## src/rtl/fu_pkg.sv

```systemverilog
// Shared definitions for the function-unit request arbiter: FS codes,
// FS legality check, arbiter state encoding and response flag bit positions.
package fu_pkg;

  localparam logic [4:0] FS_MOVA  = 5'b00000;
  localparam logic [4:0] FS_ADD   = 5'b00010;
  localparam logic [4:0] FS_SUB   = 5'b00101;
  localparam logic [4:0] FS_MOVA2 = 5'b00111;
  localparam logic [4:0] FS_AND   = 5'b01000;
  localparam logic [4:0] FS_OR    = 5'b01010;
  localparam logic [4:0] FS_XOR   = 5'b01100;
  localparam logic [4:0] FS_NOT   = 5'b01110;
  localparam logic [4:0] FS_SHL   = 5'b10000;
  localparam logic [4:0] FS_SHR   = 5'b10001;

  // Bit positions inside rsp_flags = {Z,C,N,V}
  localparam int unsigned FLAG_Z = 3;
  localparam int unsigned FLAG_C = 2;
  localparam int unsigned FLAG_N = 1;
  localparam int unsigned FLAG_V = 0;

  typedef enum logic [1:0] {
    IDLE   = 2'd0,
    SETTLE = 2'd1,
    RESP   = 2'd2
  } arb_state_t;

  // True for every FS code the function unit implements.
  function automatic logic fs_legal(input logic [4:0] fs);
    case (fs)
      FS_MOVA, FS_ADD, FS_SUB, FS_MOVA2, FS_AND,
      FS_OR, FS_XOR, FS_NOT, FS_SHL, FS_SHR: fs_legal = 1'b1;
      default:                               fs_legal = 1'b0;
    endcase
  endfunction

endpackage

```

## src/rtl/fu_rr_grant.sv

```systemverilog
// Two-way round-robin grant: a lone requester wins, a tie goes to prio.
module fu_rr_grant (
  input  logic [1:0] req_valid,
  input  logic       prio,
  output logic       any,
  output logic       grant
);

  // Pick the winning port index from the valid vector and priority pointer.
  always_comb begin
    any   = |req_valid;
    grant = 1'b0;
    case (req_valid)
      2'b01:   grant = 1'b0;
      2'b10:   grant = 1'b1;
      2'b11:   grant = prio;
      default: grant = 1'b0;
    endcase
  end

endmodule

```

## src/rtl/fu_request_arbiter.sv

```systemverilog
// Shares one combinational function unit between two requesters. Winner's
// fields are registered onto fu_*, results are sampled after a settle delay
// and returned as a tagged response; one operation in flight at a time.
module fu_request_arbiter
  import fu_pkg::*;
#(
  parameter int unsigned DATA_W        = 32,
  parameter int unsigned SETTLE_CYCLES = 1
) (
  input  logic              CLK,
  input  logic              RESET,
  input  logic [1:0]        req_valid,
  output logic [1:0]        req_ready,
  input  logic [DATA_W-1:0] req0_a,
  input  logic [DATA_W-1:0] req0_b,
  input  logic [4:0]        req0_sh,
  input  logic [4:0]        req0_fs,
  input  logic [DATA_W-1:0] req1_a,
  input  logic [DATA_W-1:0] req1_b,
  input  logic [4:0]        req1_sh,
  input  logic [4:0]        req1_fs,
  output logic              fu_reset,
  output logic [DATA_W-1:0] fu_a,
  output logic [DATA_W-1:0] fu_b,
  output logic [4:0]        fu_sh,
  output logic [4:0]        fu_fs,
  input  logic [DATA_W-1:0] fu_f,
  input  logic              fu_z,
  input  logic              fu_c,
  input  logic              fu_n,
  input  logic              fu_v,
  output logic              rsp_valid,
  input  logic              rsp_ready,
  output logic              rsp_id,
  output logic [DATA_W-1:0] rsp_f,
  output logic [3:0]        rsp_flags,
  output logic              rsp_err
);

  localparam logic [3:0] CNT_LOAD = 4'(SETTLE_CYCLES - 1);

  arb_state_t        state;
  arb_state_t        state_next;
  logic              prio;
  logic [3:0]        cnt;
  logic              owner;
  logic              grant_any;
  logic              grant_idx;
  logic              accept;
  logic              sel_legal;
  logic [DATA_W-1:0] sel_a;
  logic [DATA_W-1:0] sel_b;
  logic [4:0]        sel_sh;
  logic [4:0]        sel_fs;

  fu_rr_grant u_grant (
    .req_valid (req_valid),
    .prio      (prio),
    .any       (grant_any),
    .grant     (grant_idx)
  );

  assign fu_reset  = RESET;
  assign rsp_valid = (state == RESP);

  // Route the winning port's fields and classify its FS code.
  always_comb begin
    sel_a     = grant_idx ? req1_a  : req0_a;
    sel_b     = grant_idx ? req1_b  : req0_b;
    sel_sh    = grant_idx ? req1_sh : req0_sh;
    sel_fs    = grant_idx ? req1_fs : req0_fs;
    sel_legal = fs_legal(sel_fs);
  end

  // Ready only to the winner and only while idle; accept is the handshake.
  always_comb begin
    req_ready = '0;
    if ((state == IDLE) && grant_any) begin
      req_ready[grant_idx] = 1'b1;
    end
    accept = |(req_valid & req_ready);
  end

  // Next-state logic.
  always_comb begin
    state_next = state;
    case (state)
      IDLE:    if (accept) state_next = sel_legal ? SETTLE : RESP;
      SETTLE:  if (cnt == '0) state_next = RESP;
      RESP:    if (rsp_ready) state_next = IDLE;
      default: state_next = IDLE;
    endcase
  end

  // State register.
  always_ff @(posedge CLK) begin
    if (RESET) begin
      state <= IDLE;
    end else begin
      state <= state_next;
    end
  end

  // Operand latch, settle counter, priority pointer and response capture.
  always_ff @(posedge CLK) begin
    if (RESET) begin
      prio      <= 1'b0;
      cnt       <= '0;
      owner     <= 1'b0;
      fu_a      <= '0;
      fu_b      <= '0;
      fu_sh     <= '0;
      fu_fs     <= '0;
      rsp_id    <= 1'b0;
      rsp_f     <= '0;
      rsp_flags <= '0;
      rsp_err   <= 1'b0;
    end else begin
      case (state)
        IDLE: begin
          if (accept) begin
            prio  <= ~grant_idx;
            owner <= grant_idx;
            if (sel_legal) begin
              fu_a  <= sel_a;
              fu_b  <= sel_b;
              fu_sh <= sel_sh;
              fu_fs <= sel_fs;
              cnt   <= CNT_LOAD;
            end else begin
              rsp_err   <= 1'b1;
              rsp_f     <= '0;
              rsp_flags <= '0;
              rsp_id    <= grant_idx;
            end
          end
        end
        SETTLE: begin
          if (cnt != '0) begin
            cnt <= cnt - 4'd1;
          end else begin
            rsp_f             <= fu_f;
            rsp_flags[FLAG_Z] <= fu_z;
            rsp_flags[FLAG_C] <= fu_c;
            rsp_flags[FLAG_N] <= fu_n;
            rsp_flags[FLAG_V] <= fu_v;
            rsp_err           <= 1'b0;
            rsp_id            <= owner;
          end
        end
        default: ;
      endcase
    end
  end

endmodule

```

## config.mk

```make
export PLATFORM = ihp-sg13g2
export DESIGN_NAME = fu_request_arbiter
export DESIGN_NICKNAME = d
export VERILOG_FILES = /design/src/rtl/fu_pkg.sv /design/src/rtl/fu_rr_grant.sv /design/src/rtl/fu_request_arbiter.sv
export SDC_FILE = /design/constraint.sdc
export NUM_CORES = 1
export LEC_CHECK = 0
export BUFFER_PORTS_ARGS = -buffer_cell sg13g2_buf_2
export CAP_MARGIN = 40
export CELL_PAD_IN_SITES_DETAIL_PLACEMENT = 0
export CELL_PAD_IN_SITES_GLOBAL_PLACEMENT = 1
export CORE_MARGIN = 17
export CORE_UTILIZATION = 27
export DETAILED_ROUTE_END_ITERATION = 10
export GPL_TIMING_DRIVEN = 0
export PLACE_DENSITY_LB_ADDON = 0.05
export SYNTH_ARGS = -nofsm -noshare
export SYNTH_HDL_FRONTEND = slang
export SYNTH_SLANG_ARGS = --single-unit
```

## constraint.sdc

```tcl
create_clock -name CLK -period 2.45 [get_ports CLK]
set_input_delay 0.3675 -clock CLK [delete_from_list [all_inputs] [get_ports CLK]]
set_output_delay 0.3675 -clock CLK [all_outputs]
set_load 0.005 [all_outputs]
```

# Word-level counts from Yosys, hierarchy flattened
# Memories as Yosys holds them, arrays and structs flattened.
# Cells that the tools add are included.
dict set report totals {
  mem_count 1
  register_bits 120
  wordCells 75
  romBits 32
}
dict set report classes {
  add_sub_neg 1
  reduce_logical 13
  muxes 33
  eq_ne 11
  order_cmp 2
  bitwise 2
}
# memory depth word_bits read_ports rd_clocked_by_memory_dff write_ports line_no
set memory_table {}
lappend memory_table {{(name not given)} 32 1 1 0 0 fu_pkg.sv:30} ;# case (fs)
# operator n
set ops {}
lappend ops {{$mux W32} 5}
lappend ops {{$pmux W32 S2} 1}
lappend ops {{$mux W4} 6}
lappend ops {{$pmux W4 S2} 2}
lappend ops {{$ne A2 B2 Y1 const B} 6}
lappend ops {{$mux W2} 5}
lappend ops {{$mux W5} 2}
lappend ops {{$reduce_and A4 Y1} 2}
lappend ops {{$mux W1} 7}
lappend ops {{$eq A2 B2 Y1 const B} 3}
lappend ops {{$pmux W1 S2} 3}
lappend ops {{$pmux W2 S3} 1}
lappend ops {{$reduce_and A3 Y1} 2}
lappend ops {{$logic_not A4 Y1} 1}
lappend ops {{$reduce_bool A4 Y1} 1}
lappend ops {{$reduce_or A2 Y1} 2}
lappend ops {{$sub A4 B1 Y4 const B} 1}
lappend ops {{$and A2 B2 Y2} 1}
lappend ops {{$eq A2 B1 Y1 const B} 1}
lappend ops {{$logic_and A1 B1 Y1} 2}
lappend ops {{$logic_not A2 Y1} 1}
lappend ops {{$lt A1 B2 Y1 const B} 1}
lappend ops {{$ne A2 B1 Y1 const B} 1}
lappend ops {{$reduce_and A2 Y1} 1}
lappend ops {{4 further kinds} 4}

# Depth between registers and ports, before layout
# Gate-level depths: netlist of the first run.
dict set report depth {
  depth_word 11
  depth_mapped 10
  ltp_nobuf 6
}

# Modules after synthesis
# From an unflattened synthesis of the first run, not the netlist that was laid out.
dict set report unflattened {
  hier_cells 610
  area_unflattened_um2 11390.7
}
# mod seq_area_each_um2 instances area_each_um2 cells_per_inst
set by_module_without_submodules {}
lappend by_module_without_submodules {fu_request_arbiter 5878.7 1 11363.5 607}
lappend by_module_without_submodules {fu_rr_grant 0.0 1 27.2 3}

# Worst setup path after synthesis of the first run
# Ideal clock, no wire load.
dict set report synth_timing {
  path_kind {input to output}
  start {in req_valid[0]}
  end {out req_ready[1]}
  stages 6
  arrival_time_ns 0.944
  slack_ns 1.138
  required_time_ns 2.082
  cell_sequence {nand2b_2 > and2_1 > buf_2 > buf_2 > buf_2 > and2_1}
}
dict set report synth_via {
  elab_chain_len 7
}
# item line_no
set synth_lines {}
lappend synth_lines {{from (decl)} fu_request_arbiter.sv:12} ;# input logic [1:0] req_valid,
lappend synth_lines {{$eq A2 B2 Y1} fu_rr_grant.sv:13} ;# case (req_valid)
lappend synth_lines {{$pmux W1 S2} fu_rr_grant.sv:13}
lappend synth_lines {{$lt A1 B2 Y1 (implied by the code) / $ge A1 B1 Y1 (equally long branches)} fu_request_arbiter.sv:79} ;# req_ready[grant_idx] = 1'b1;
lappend synth_lines {{$logic_and A1 B1 Y1 (implied by the code)} fu_request_arbiter.sv:79}
lappend synth_lines {{$mux W1 (implied by the code)} fu_request_arbiter.sv:79}
lappend synth_lines {{$demux W1 S1} fu_request_arbiter.sv:79}
lappend synth_lines {{$mux W2 *} fu_request_arbiter.sv:78} ;# if ((state == IDLE) && grant_any) begin
lappend synth_lines {{to (decl)} fu_request_arbiter.sv:13} ;# output logic [1:0] req_ready,
# Mark *: on every way between the ends. The rest lies on a longest branch, timed or not.

# Worst setup path in the final report of the first run
dict set report layout_timing {
  start {reg prio}
  end {out req_ready[1]}
}
dict set report layout_via {
  elab_chain_len 6
}
# item line_no
set layout_lines {}
lappend layout_lines {{from (decl)} fu_request_arbiter.sv:44} ;# logic prio;
lappend layout_lines {{from (signal assigned)} fu_request_arbiter.sv:122} ;# prio <= ~grant_idx;
lappend layout_lines {{$pmux W1 S2 *} fu_rr_grant.sv:13}
lappend layout_lines {{$lt A1 B2 Y1 (implied by the code) / $ge A1 B1 Y1 (equally long branches)} fu_request_arbiter.sv:79}
lappend layout_lines {{$logic_and A1 B1 Y1 (implied by the code)} fu_request_arbiter.sv:79}
lappend layout_lines {{$mux W1 (implied by the code)} fu_request_arbiter.sv:79}
lappend layout_lines {{$demux W1 S1 *} fu_request_arbiter.sv:79}
lappend layout_lines {{$mux W2 *} fu_request_arbiter.sv:78}
# Marks and branches as above.

==> results of run 1 <==
==> cells in the mapped netlist <==
master / number / area [µm²]
dfrbpq_1: 120 / 5880
and2_1: 3 / 27.2
nand4_1: 38 / 414
tiehi: 1 / 7.26
o21ai_1: 121 / 1100
buf_4: 11 / 160
nand2b_1: 6 / 54.4
nand2_1: 40 / 290
a21o_1: 3 / 38.1
buf_1: 26 / 189
inv_1: 79 / 430
mux2_1: 72 / 1310
nor2_2: 1 / 10.9
buf_8: 3 / 70.8
nand3b_1: 1 / 12.7
nand2b_2: 1 / 14.5
buf_2: 16 / 145
a21oi_1: 87 / 789
and3_1: 1 / 12.7
xnor2_1: 1 / 14.5
nor2_1: 11 / 79.8
inv_2: 1 / 7.26
and2_2: 1 / 10.9
a22oi_1: 2 / 21.7
buf_16: 3 / 136
nor3_1: 4 / 36.3
nor2b_1: 9 / 81.6
nor3_2: 1 / 16.3
a221oi_1: 1 / 14.5
nor4_1: 1 / 10.9
or2_1: 3 / 27.2
nand3_1: 2 / 18.1
==> state kept, by name, indices dropped and copies added (netlist names) <==
signal,count
rsp_flags,4
state,2
prio,1
owner,1
rsp_err,1
fu_sh,5
cnt,4
fu_b,32
rsp_f,32
rsp_id,1
fu_fs,5
fu_a,32
==> layout by cell type (no fill, tap or decap) <==
cell type  instances
and3_1             1
o21ai_1          121
or2_1              3
nor2_2             1
nand3_1            2
nor3_1             4
buf_2            320
nand3b_1           1
nand2b_1           6
buf_4             11
xnor2_1            1
inv_2              1
a21oi_1           87
buf_1             77
nor3_2             1
nor2_1            11
a221oi_1           1
nand2_1           40
dfrbpq_1         120
nand4_1           38
nand2b_2           1
nor4_1             1
and2_2             1
buf_16            19
inv_1             87
tiehi            120
nor2b_1            9
buf_8             36
and2_1             3
mux2_1            72
a22oi_1            2
a21o_1             3
==> worst max-delay path, delay by kind of cell (launching register included) <==
kind	cells	cell delay, ps
flip-flops	1	190
buffers and inverters	6	840
AND/OR/NAND/NOR	3	350
==> logic make-up (layout without fill, tap and decap cells) <==
| family | count (synthesis) | in the layout | share of synthesized area, % |
|---|---|---|---|
| AOI/OAI and AO/OA | 214 | 214 | 17.2 |
| xor gates and xnor gates | 1 | 1 | 0.127 |
| buffers and inverters | 139 | 551 | 9.96 |
| DFF | 120 | 120 | 51.5 |
| muxes | 72 | 72 | 11.4 |
| other | 1 | 120 | 0.0635 |
| and+or+nand+nor | 123 | 123 | 9.78 |
==> area by class of cell <==
| class | count | area, µm² |
|---|---|---|
| Buffer | 59 | 700 |
| Clock buffer | 49 | 1500 |
| Clock inverter | 8 | 43.5 |
| Fill cell | 2660 | 24100 |
| Inverter | 80 | 437 |
| Multi-Input combinational cell | 410 | 4400 |
| Sequential cell | 120 | 5880 |
| Tie cell | 120 | 871 |
| Timing Repair Buffer | 355 | 3130 |
==> layer usage <==
layer	vias up	part of all wire (%)
Metal2	2687	51
Metal1	3333	-
Metal5	-	0.061
Metal3	42	49
Metal4	2	0.37
==> power by group through the flow <==
stage | clock network (W) | registers [W] | logic (W)
final | 0.00274 | 0.00298 | 0.000921
after floorplan | 0 | 0.00300 | 0.000470
after CTS | 0.00278 | 0.00299 | 0.000943
after global routing | 0.00289 | 0.00300 | 0.00103
after global placement | 0 | 0.00300 | 0.000894
after detailed placement | 0 | 0.00301 | 0.000938
==> what timing repair did <==
action	in CTS	in global routing
endpoints found under the setup margin	0	1
setup buffers	0	0
resized for setup	0	1
==> worst paths after layout <==
kind,from,to,slack (ps)
setup / recovery,prio,req_ready[1],330
hold / removal,fu_f[24],rsp_f[24],160
setup reg to reg,cnt[0],rsp_f[8],570
hold reg to reg,fu_b[27],fu_b[27],280
==> through the flow <==
step           instances  setup WS [ps]  util [%]  area (µm²)
2_1_floorplan        789           1140         -       12300
3_3_place_gp        1092            754      36.6       15000
3_5_place_dp        1144            331      37.5       15400
4_1_cts             1201            131      41.3       17000
5_1_grt             1201            142      41.3       17000
6_report            1201            332      41.3       17000
==> flow_summary_export.csv, run 1 <==
group,metric,value,unit
synth,synth_seq_cells,120,
sta,maxSlewHeadroom,84.7,%
global_route,antenna_found_initial,0,
setup_path,crit_path_end_kind,"primary output",
route,vias,6064,
setup_path,crit_arrival,1750,ps
floorplanning,start_util,27.8,%
cells_and_area,antenna_cells,0,
run_status,status,"finished with violations",
clocking,insertion_delay,370,ps
clocking,cts_buffer_depth,3,
global_route,grt_pass1_vias,6735,
route,dr.pass1.iters,4,
floorplanning,dieArea,57500,µm²
setup_path,max_stage_delay,240,ps
route,drc,0,
global_route,overflow,0,
cells_and_area,drive_gt1_share,32.6,%
sta,drv_fanout,1,
floorplanning,n_tap_cell,0,
synth,synth_cells,670,
setup_path,worst-r2r-cell-count,12,
global_route,grtUsageTotal,7.88,%
setup_path,path_class,"reg2out",
synth,yosys_warnings,1,
route,wl_metal3,17.0,mm
synth,ys_types,32,
global_route,grt_max_degree,17,
pwr,p_leak,1600,nW
clocking,clock_tree.root_cell,"buf_8",
route,finalWirelength,34.7,mm
run_status,violations,"max-fanout violations",
global_route,metal3_usage,14.0,%
pwr,p_sw,0.00132,W
route,wl_metal2,17.5,mm
pwr,combPwrFrac,13.9,%
clocking,cts_tree,"done",
synth,syn_area_per_cell,17.0,µm²
setup_path,path_max_fanout,8,
route,wl_metal4,128,µm
floorplanning,chipHeight,240,µm
floorplanning,die_x,240,µm
route,postRouteAntennaNets,0,
setup_path,crit_path_frequent_cell,"buf_2",
route,drt-vias-per-instance,5.05,
pwr,irDropWorstVdd,5.31,mV
cells_and_area,syn_to_final_growth,48.5,%
pwr,power,0.00664,W
pwr,power_frac_seq,44.9,%
placed_design,io_buffers,303,
pwr,p_int,0.00532,W
global_route,use_metal4,0,%
flow_run,cap_violations,0,
sta,finalCriticalPeriod,2120,ps
setup_path,cp-start-kind,"register",
global_route,busiest_layer,"Metal2",
sta,fin_crit_sh,86.5,%
sta,finalHoldViolCount,0,
clocking,hold_buffers,0,
global_route,use_metal2,17.8,%
global_route,grt_pass1_wl,50.0,mm
clocking,cts_buffers,49,
floorplanning,row_count,53,
route,drt_first_iter_violations,190,
sta,worst_slew_pin_slew,383,ps
clocking,cts_sinks,120,
sta,setup_viol,0,
setup_path,slowest_stage,"buf_1",
sta,clock_skew,5.56,ps
floorplanning,ioPinCount,305,
worst_hold_path,hold_path_depth,3,
pwr,power.density,392,nW/µm²
placed_design,gp_congestion,0.579,
setup_path,worstPathRequired,2080,ps
clocking,path_clk_slew,20,ps
cells_and_area,nets,1384,
placed_design,dp_hpwl,28.6,mm
synth,yosysSeqAreaShare,51.5,%
sta,max_freq,0.472,GHz
setup_path,path_cells,"nand2b_2, and2_1, buf_2, buf_2, buf_2, buf_2, buf_1, and2_1, buf_2",
sta,rsz0062_at_grt,"false",
sta,finalSetupTns,0,ps
route,wl_per_cell,28.9,µm
worst_hold_path,hp-class,"in2reg",
floorplanning,design.core.area,41100,µm²
sta,hold_ws,165,ps
pwr,power_frac_clock,41.2,%
pwr,switching_share,19.9,%
sta,drv_slew,0,
clocking,h-tree-depth,5,
synth,netlist_area,11400,µm²
Power figures use the tool's default switching activity.
==> run 2, diff against run 1 <==
--- a/config.mk
+++ b/config.mk
@@ -11,9 +11,11 @@
 export CELL_PAD_IN_SITES_GLOBAL_PLACEMENT = 1
 export CORE_MARGIN = 17
 export CORE_UTILIZATION = 27
+export CTS_BUF_LIST = sg13g2_buf_4
 export DETAILED_ROUTE_END_ITERATION = 10
 export GPL_TIMING_DRIVEN = 0
 export PLACE_DENSITY_LB_ADDON = 0.05
+export REMOVE_ABC_BUFFERS = 1
 export SYNTH_ARGS = -nofsm -noshare
 export SYNTH_HDL_FRONTEND = slang
 export SYNTH_SLANG_ARGS = --single-unit
==> run 2 against run 1 <==
Against the previous run:
- the flow still finishes with violations (max-fanout violations)
- first-iteration DRC count grew 18%
- final area fell by 7.3%
- via count is 1.2% lower
- non-clock buffer count shrank 27
- combinational power decreased by 11%
- critical path depth rose by 6
- sequential cell count unchanged
- global-route usage shrank 0.36 points
- routed wire length down 4.3%
- register-to-register slack worse by 360 ps
- hold slack got worse by 20 ps
- critical path type is now reg2reg
- largest power group unchanged
- highest routed layer is now Metal4
==> flow_summary_export.csv, run 2 (synthesis results as in run 1) <==
group,metric,value,unit
run_status,status,"finished with violations",
run_status,violations,"max-fanout violations",
cells_and_area,drive_gt1_share,31.3,%
floorplanning,row_count,53,
setup_path,path_cells,"nor2b_1, buf_1, buf_2, buf_2, o21ai_1, buf_1, buf_2, buf_2, inv_2, nor3_2, a21o_1, buf_1, buf_1, buf_2, o21ai_1",
route,wl_metal2,16.1,mm
setup_path,cp-start-kind,"register",
sta,fin_crit_sh,91.5,%
setup_path,worst-r2r-cell-count,15,
route,vias,5992,
sta,worst_slew_pin_slew,296,ps
sta,rsz0062_at_grt,"false",
route,wl_per_cell,28.3,µm
floorplanning,n_tap_cell,0,
setup_path,path_max_fanout,8,
worst_hold_path,holdPathEnd,"rsp_f[12]",
route,postRouteAntennaNets,0,
global_route,grt_pass1_vias,6577,
cells_and_area,syn_to_final_growth,37.6,%
worst_hold_path,hp-class,"in2reg",
placed_design,dp.cells,1117,
clocking,cts_buffer_depth,3,
cells_and_area,layout_common_cells,"buf_2 (313), o21ai_1 (121), dfrbpq_1 (120), tiehi (120)",
setup_path,r2r_slack,210,ps
global_route,grt_pass1_wl,48.2,mm
worst_hold_path,hold_path_depth,3,
global_route,overflow,0,
setup_path,crit_path_end_kind,"register",
sta,setup_viol,0,
floorplanning,ioPinCount,305,
setup_path,path_class,"reg2reg",
flow_run,cap_violations,0,
sta,finalCriticalPeriod,2240,ps
setup_path,r2r_start,"state[0]",
pwr,power_frac_seq,58.4,%
pwr,power.density,324,nW/µm²
floorplanning,start_util,27.8,%
route,dr.pass1.iters,4,
worst_hold_path,hold_start,"fu_f[12]",
floorplanning,dieArea,57500,µm²
pwr,switching_share,20.8,%
setup_path,worstPathRequired,2700,ps
clocking,postCtsSetupBuffers,0,
cells_and_area,final-instance-count-excl-fill,1174,
cells_and_area,antenna_cells,0,
setup_path,worst_r2r_endpoint,"rsp_f[11]",
pwr,combPwrFrac,16.1,%
clocking,cts_tree,"done",
route,wl_metal4,185,µm
sta,max_freq,0.446,GHz
route,drc,0,
sta,maxSlewHeadroom,88.2,%
route,finalWirelength,33.2,mm
floorplanning,design.core.area,41100,µm²
setup_path,crit_start,"state[0]",
clocking,path_clk_slew,40,ps
cells_and_area,top_regs,"fu_a (32), fu_b (32), rsp_f (32)",
clocking,clock_tree.root_cell,"buf_4",
route,wl_metal3,16.9,mm
clocking,insertion_delay,380,ps
placed_design,dp_slack,-181,ps
setup_path,max_stage_delay,200,ps
floorplanning,chipHeight,240,µm
placed_design,io_buffers,304,
global_route,antenna_found_initial,0,
setup_path,slowest_stage,"dfrbpq_1",
floorplanning,die_x,240,µm
global_route,grt_max_degree,17,
route,routed.top_layer,"Metal4",
pwr,p_leak,1650,nW
clocking,h-tree-depth,5,
cells_and_area,nets,1357,
clocking,cts_buffers,49,
sta,drv_slew,0,
route,drt_first_iter_violations,224,
sta,finalHoldViolCount,0,
placed_design,gp_congestion,0.554,
setup_path,crit_arrival,2490,ps
sta,post-route-worst-setup-slack,208,ps
cells_and_area,final_common_cell,"buf_2",
pwr,p_int,0.00403,W
pwr,power_frac_clock,25.5,%
placed_design,dp_hpwl,27.2,mm
sta,clock_skew,5.64,ps
pwr,p_sw,0.00106,W
route,drt-vias-per-instance,5.10,
sta,drv_fanout,1,
clocking,cts_sinks,120,
global_route,grtUsageTotal,7.52,%
pwr,irDropWorstVdd,3.08,mV
setup_path,crit_path_frequent_cell,"buf_2",
==> run 2: cell count changes in the layout (fill, tap and decap cells not counted), sizes merged <==
| cell | delta |
|---|---|
| buf | -27 |
==> run 2: metal layers <==
layer | GRT usage, % | vias up
Metal5 | 0 | -
Metal4 | 0 | 0
Metal3 | 13.8 | 26
Metal2 | 16.5 | 2695
Metal1 | - | 3271
==> run 2: area by class of cell <==
class,count,area (µm²)
timing repair buffer,387,3380
clock buffer,49,711
fill,2704,25300
multi-input combinational,410,4400
tie,120,871
sequential,120,5880
clock inverter,8,43.5
inverter,80,437
==> run 2: repair_timing <==
item,in CTS,in global routing
hold buffers,0,0
setup endpoints to repair,24,29
resized for setup,5,4
==> run 2: through the flow <==
stage                     hold slack (ps)  power, W  TNS (ps)  utilization, %  cell area (µm²)
after floorplan                       266   0.00342    -97770               -            11600
after detailed placement              277   0.00384     -2970            36.4            14900
after global placement                277   0.00387   -292980            34.9            14300
after global routing                 94.8   0.00536         0            38.3            15700
final                                 145   0.00509         0            38.3            15700
after CTS                             118   0.00515         0            38.3            15700
==> run 2: how the worst max path moves through the flow <==
stage / slack (ps) / cells past startpoint / end
3_3_place_gp: -2660 / 7 / fu_b[30]
4_1_cts: 70 / 15 / rsp_f[9]
6_report: 210 / 15 / rsp_f[11]
3_5_place_dp: -180 / 15 / rsp_f[16]
5_1_grt: 40 / 15 / rsp_f[11]
2_1_floorplan: -1100 / 6 / fu_a[0]
==> run 2: critical path, delay by kind of cell, from the launching register on <==
| family | cells | cell delay [ps] |
|---|---|---|
| AO/OA/AOI/OAI | 3 | 260 |
| flip-flops | 1 | 200 |
| buffers and inverters | 10 | 1490 |
| AND/OR/NAND/NOR | 2 | 160 |
==> run 2: power by group through the flow <==
stage / registers [W] / logic [W] / clock network [W]
after floorplan: 0.00300 / 0.000415 / 0
after global placement: 0.00300 / 0.000874 / 0
after detailed placement: 0.00301 / 0.000835 / 0
after CTS: 0.00298 / 0.000841 / 0.00134
after global routing: 0.00299 / 0.000926 / 0.00144
final: 0.00297 / 0.000821 / 0.00130
==> run 3, diff against run 2 <==
==> constraint.sdc (replaced) <==
create_clock -name CLK -period 2 [get_ports CLK]
set_input_delay 0.3 -clock CLK [delete_from_list [all_inputs] [get_ports CLK]]
set_output_delay 0.3 -clock CLK [all_outputs]
set_load 0.005 [all_outputs]
==> run 3 against run 2 <==
Against the previous run:
- the flow still finishes with violations (max-fanout violations)
- clock skew about the same
- first-iteration DRC count is 8.0% lower
- register-to-register slack got worse by 30 ps
- critical path depth is 1 lower
- worst setup slack worse by 35 ps
- final cell count about the same
- hold slack got worse by 67 ps
- final area up 0.40%
- via count fell by 0.17%
- clock-buffer cell count did not move
- routed wire length barely moved
- maximum frequency is 23% higher
==> flow_summary_export.csv, run 3 (synthesis results as in run 1) <==
group,metric,value,unit
setup_path,worst_r2r_endpoint,"rsp_f[22]",
worst_hold_path,hold_path_depth,3,
placed_design,dp.cells,1117,
placed_design,io_buffers,304,
setup_path,crit_arrival,2080,ps
route,drt_first_iter_violations,206,
global_route,antenna_found_initial,0,
clocking,h-tree-depth,5,
global_route,overflow,0,
pwr,p_leak,1650,nW
floorplanning,start_util,27.8,%
setup_path,crit_path_end_kind,"register",
worst_hold_path,holdPathEnd,"rsp_f[12]",
setup_path,r2r_start,"state[0]",
run_status,status,"finished with violations",
sta,drv_slew,0,
flow_run,cap_violations,0,
route,drt-vias-per-instance,5.10,
sta,drv_fanout,1,
setup_path,worstPathRequired,2260,ps
worst_hold_path,hold_start,"fu_f[12]",
setup_path,path_class,"reg2reg",
pwr,power,0.00625,W
clocking,path_clk_slew,40,ps
cells_and_area,drive_gt1_share,31.9,%
global_route,grt_pass1_wl,48.2,mm
clocking,insertion_delay,380,ps
route,finalWirelength,33.2,mm
cells_and_area,final-instance-count-excl-fill,1173,
pwr,irDropWorstVdd,3.77,mV
cells_and_area,final_common_cell,"buf_2",
setup_path,path_max_fanout,8,
sta,max_freq,0.547,GHz
clocking,cts_buffers,49,
route,wl_metal3,17.0,mm
floorplanning,ioPinCount,305,
global_route,grtUsageTotal,7.52,%
global_route,grt_max_degree,17,
setup_path,cp-start-kind,"register",
clocking,cts_tree,"done",
floorplanning,n_tap_cell,0,
setup_path,worst-r2r-cell-count,14,
cells_and_area,top_regs,"fu_a (32), fu_b (32), rsp_f (32)",
sta,fin_crit_sh,91.3,%
clocking,cts_sinks,120,
route,vias,5982,
cells_and_area,nets,1356,
floorplanning,design.core.area,41100,µm²
setup_path,crit_path_frequent_cell,"buf_4",
pwr,power.density,396,nW/µm²
worst_hold_path,hp-class,"in2reg",
placed_design,dp_hpwl,27.2,mm
sta,maxSlewHeadroom,88.1,%
route,dr.pass1.iters,4,
route,wl_metal2,15.8,mm
sta,setup_viol,0,
sta,rsz0062_at_grt,"false",
cells_and_area,layout_common_cells,"buf_2 (308), o21ai_1 (121), dfrbpq_1 (120), tiehi (120)",
cells_and_area,antenna_cells,0,
sta,clock_skew,5.29,ps
route,drc,0,
sta,worst_slew_pin_slew,298,ps
route,wl_per_cell,28.3,µm
sta,finalHoldViolCount,0,
clocking,cts_buffer_depth,3,
setup_path,slowest_stage,"dfrbpq_1",
sta,finalCriticalPeriod,1830,ps
global_route,grt_pass1_vias,6587,
route,wl_metal4,394,µm
placed_design,gp_congestion,0.554,
floorplanning,die_x,240,µm
setup_path,path_cells,"nor2b_1, buf_2, buf_4, buf_4, o21ai_1, buf_2, buf_4, buf_4, inv_2, nor3_2, a21o_2, buf_4, buf_2, o21ai_1",
sta,finalSetupTns,0,ps
run_status,violations,"max-fanout violations",
setup_path,r2r_slack,170,ps
floorplanning,chipHeight,240,µm
floorplanning,row_count,53,
setup_path,max_stage_delay,190,ps
floorplanning,dieArea,57500,µm²
clocking,clock_tree.root_cell,"buf_4",
cells_and_area,syn_to_final_growth,38.2,%
route,postRouteAntennaNets,0,
[run 3: cell type report]
type | count | area, µm²
clock inverters | 8 | 43.5
flip-flops and latches | 120 | 5880
tie cells | 120 | 871
fillers | 2693 | 25300
inverters | 80 | 437
clock buffers | 49 | 711
multi-input cells | 410 | 4410
repair buffers | 386 | 3430
[run 3: how the worst max path moves through the flow]
stage / startpoint / end / slack (ps)
global placement: req_valid[0] / fu_b[30] / -3040
global route: prio / fu_b[28] / 4
finish: state[0] / rsp_f[22] / 170
CTS: state[0] / rsp_f[9] / 20
detailed placement: state[0] / rsp_f[16] / -630
floorplan: req_valid[0] / fu_a[0] / -1480
[run 3: per-stage QoR]
step                      cell area (µm²)  util (%)  setup slack, ps  hold WS [ps]
after floorplan                     11600         -            -1480           266
after global placement              14300      34.9            -3040           277
after detailed placement            14900      36.4             -631           277
after CTS                           15800      38.4             24.4          50.1
after global routing                15800      38.4             3.54          27.3
final                               15800      38.4              173          78.0
[run 3: report_power, final]
group	internal [W]	total (W)	switching, W
registers	0.00357	0.00364	0.0000726
clock network	0.000903	0.00159	0.000683
logic	0.000482	0.00102	0.000541
total	0.00496	0.00625	0.00130
[run 3: critical path, delay by kind of cell (launching register included)]
kind,cells,cell delay [ps]
DFF,1,190
buffers and inverters,9,1030
AOI/OAI and AO/OA,3,300
and+or+nand+nor,2,160
[run 3: repair_timing]
item                                    4_1_cts  5_1_grt
endpoints found under the setup margin      109       27
pin swaps                                     1        0
resized for setup                            20        5
hold buffers                                  0        0
cloned                                        0        0
setup buffers                                 1        0
[run 3: layer usage]
metal | vias to the layer above | global-route usage (%) | share of wire, %
Metal1 | 3275 | - | -
Metal2 | 2673 | 16.4 | 48
Metal3 | 34 | 13.9 | 51
Metal4 | 0 | 0 | 1.2
Metal5 | - | 0 | 0
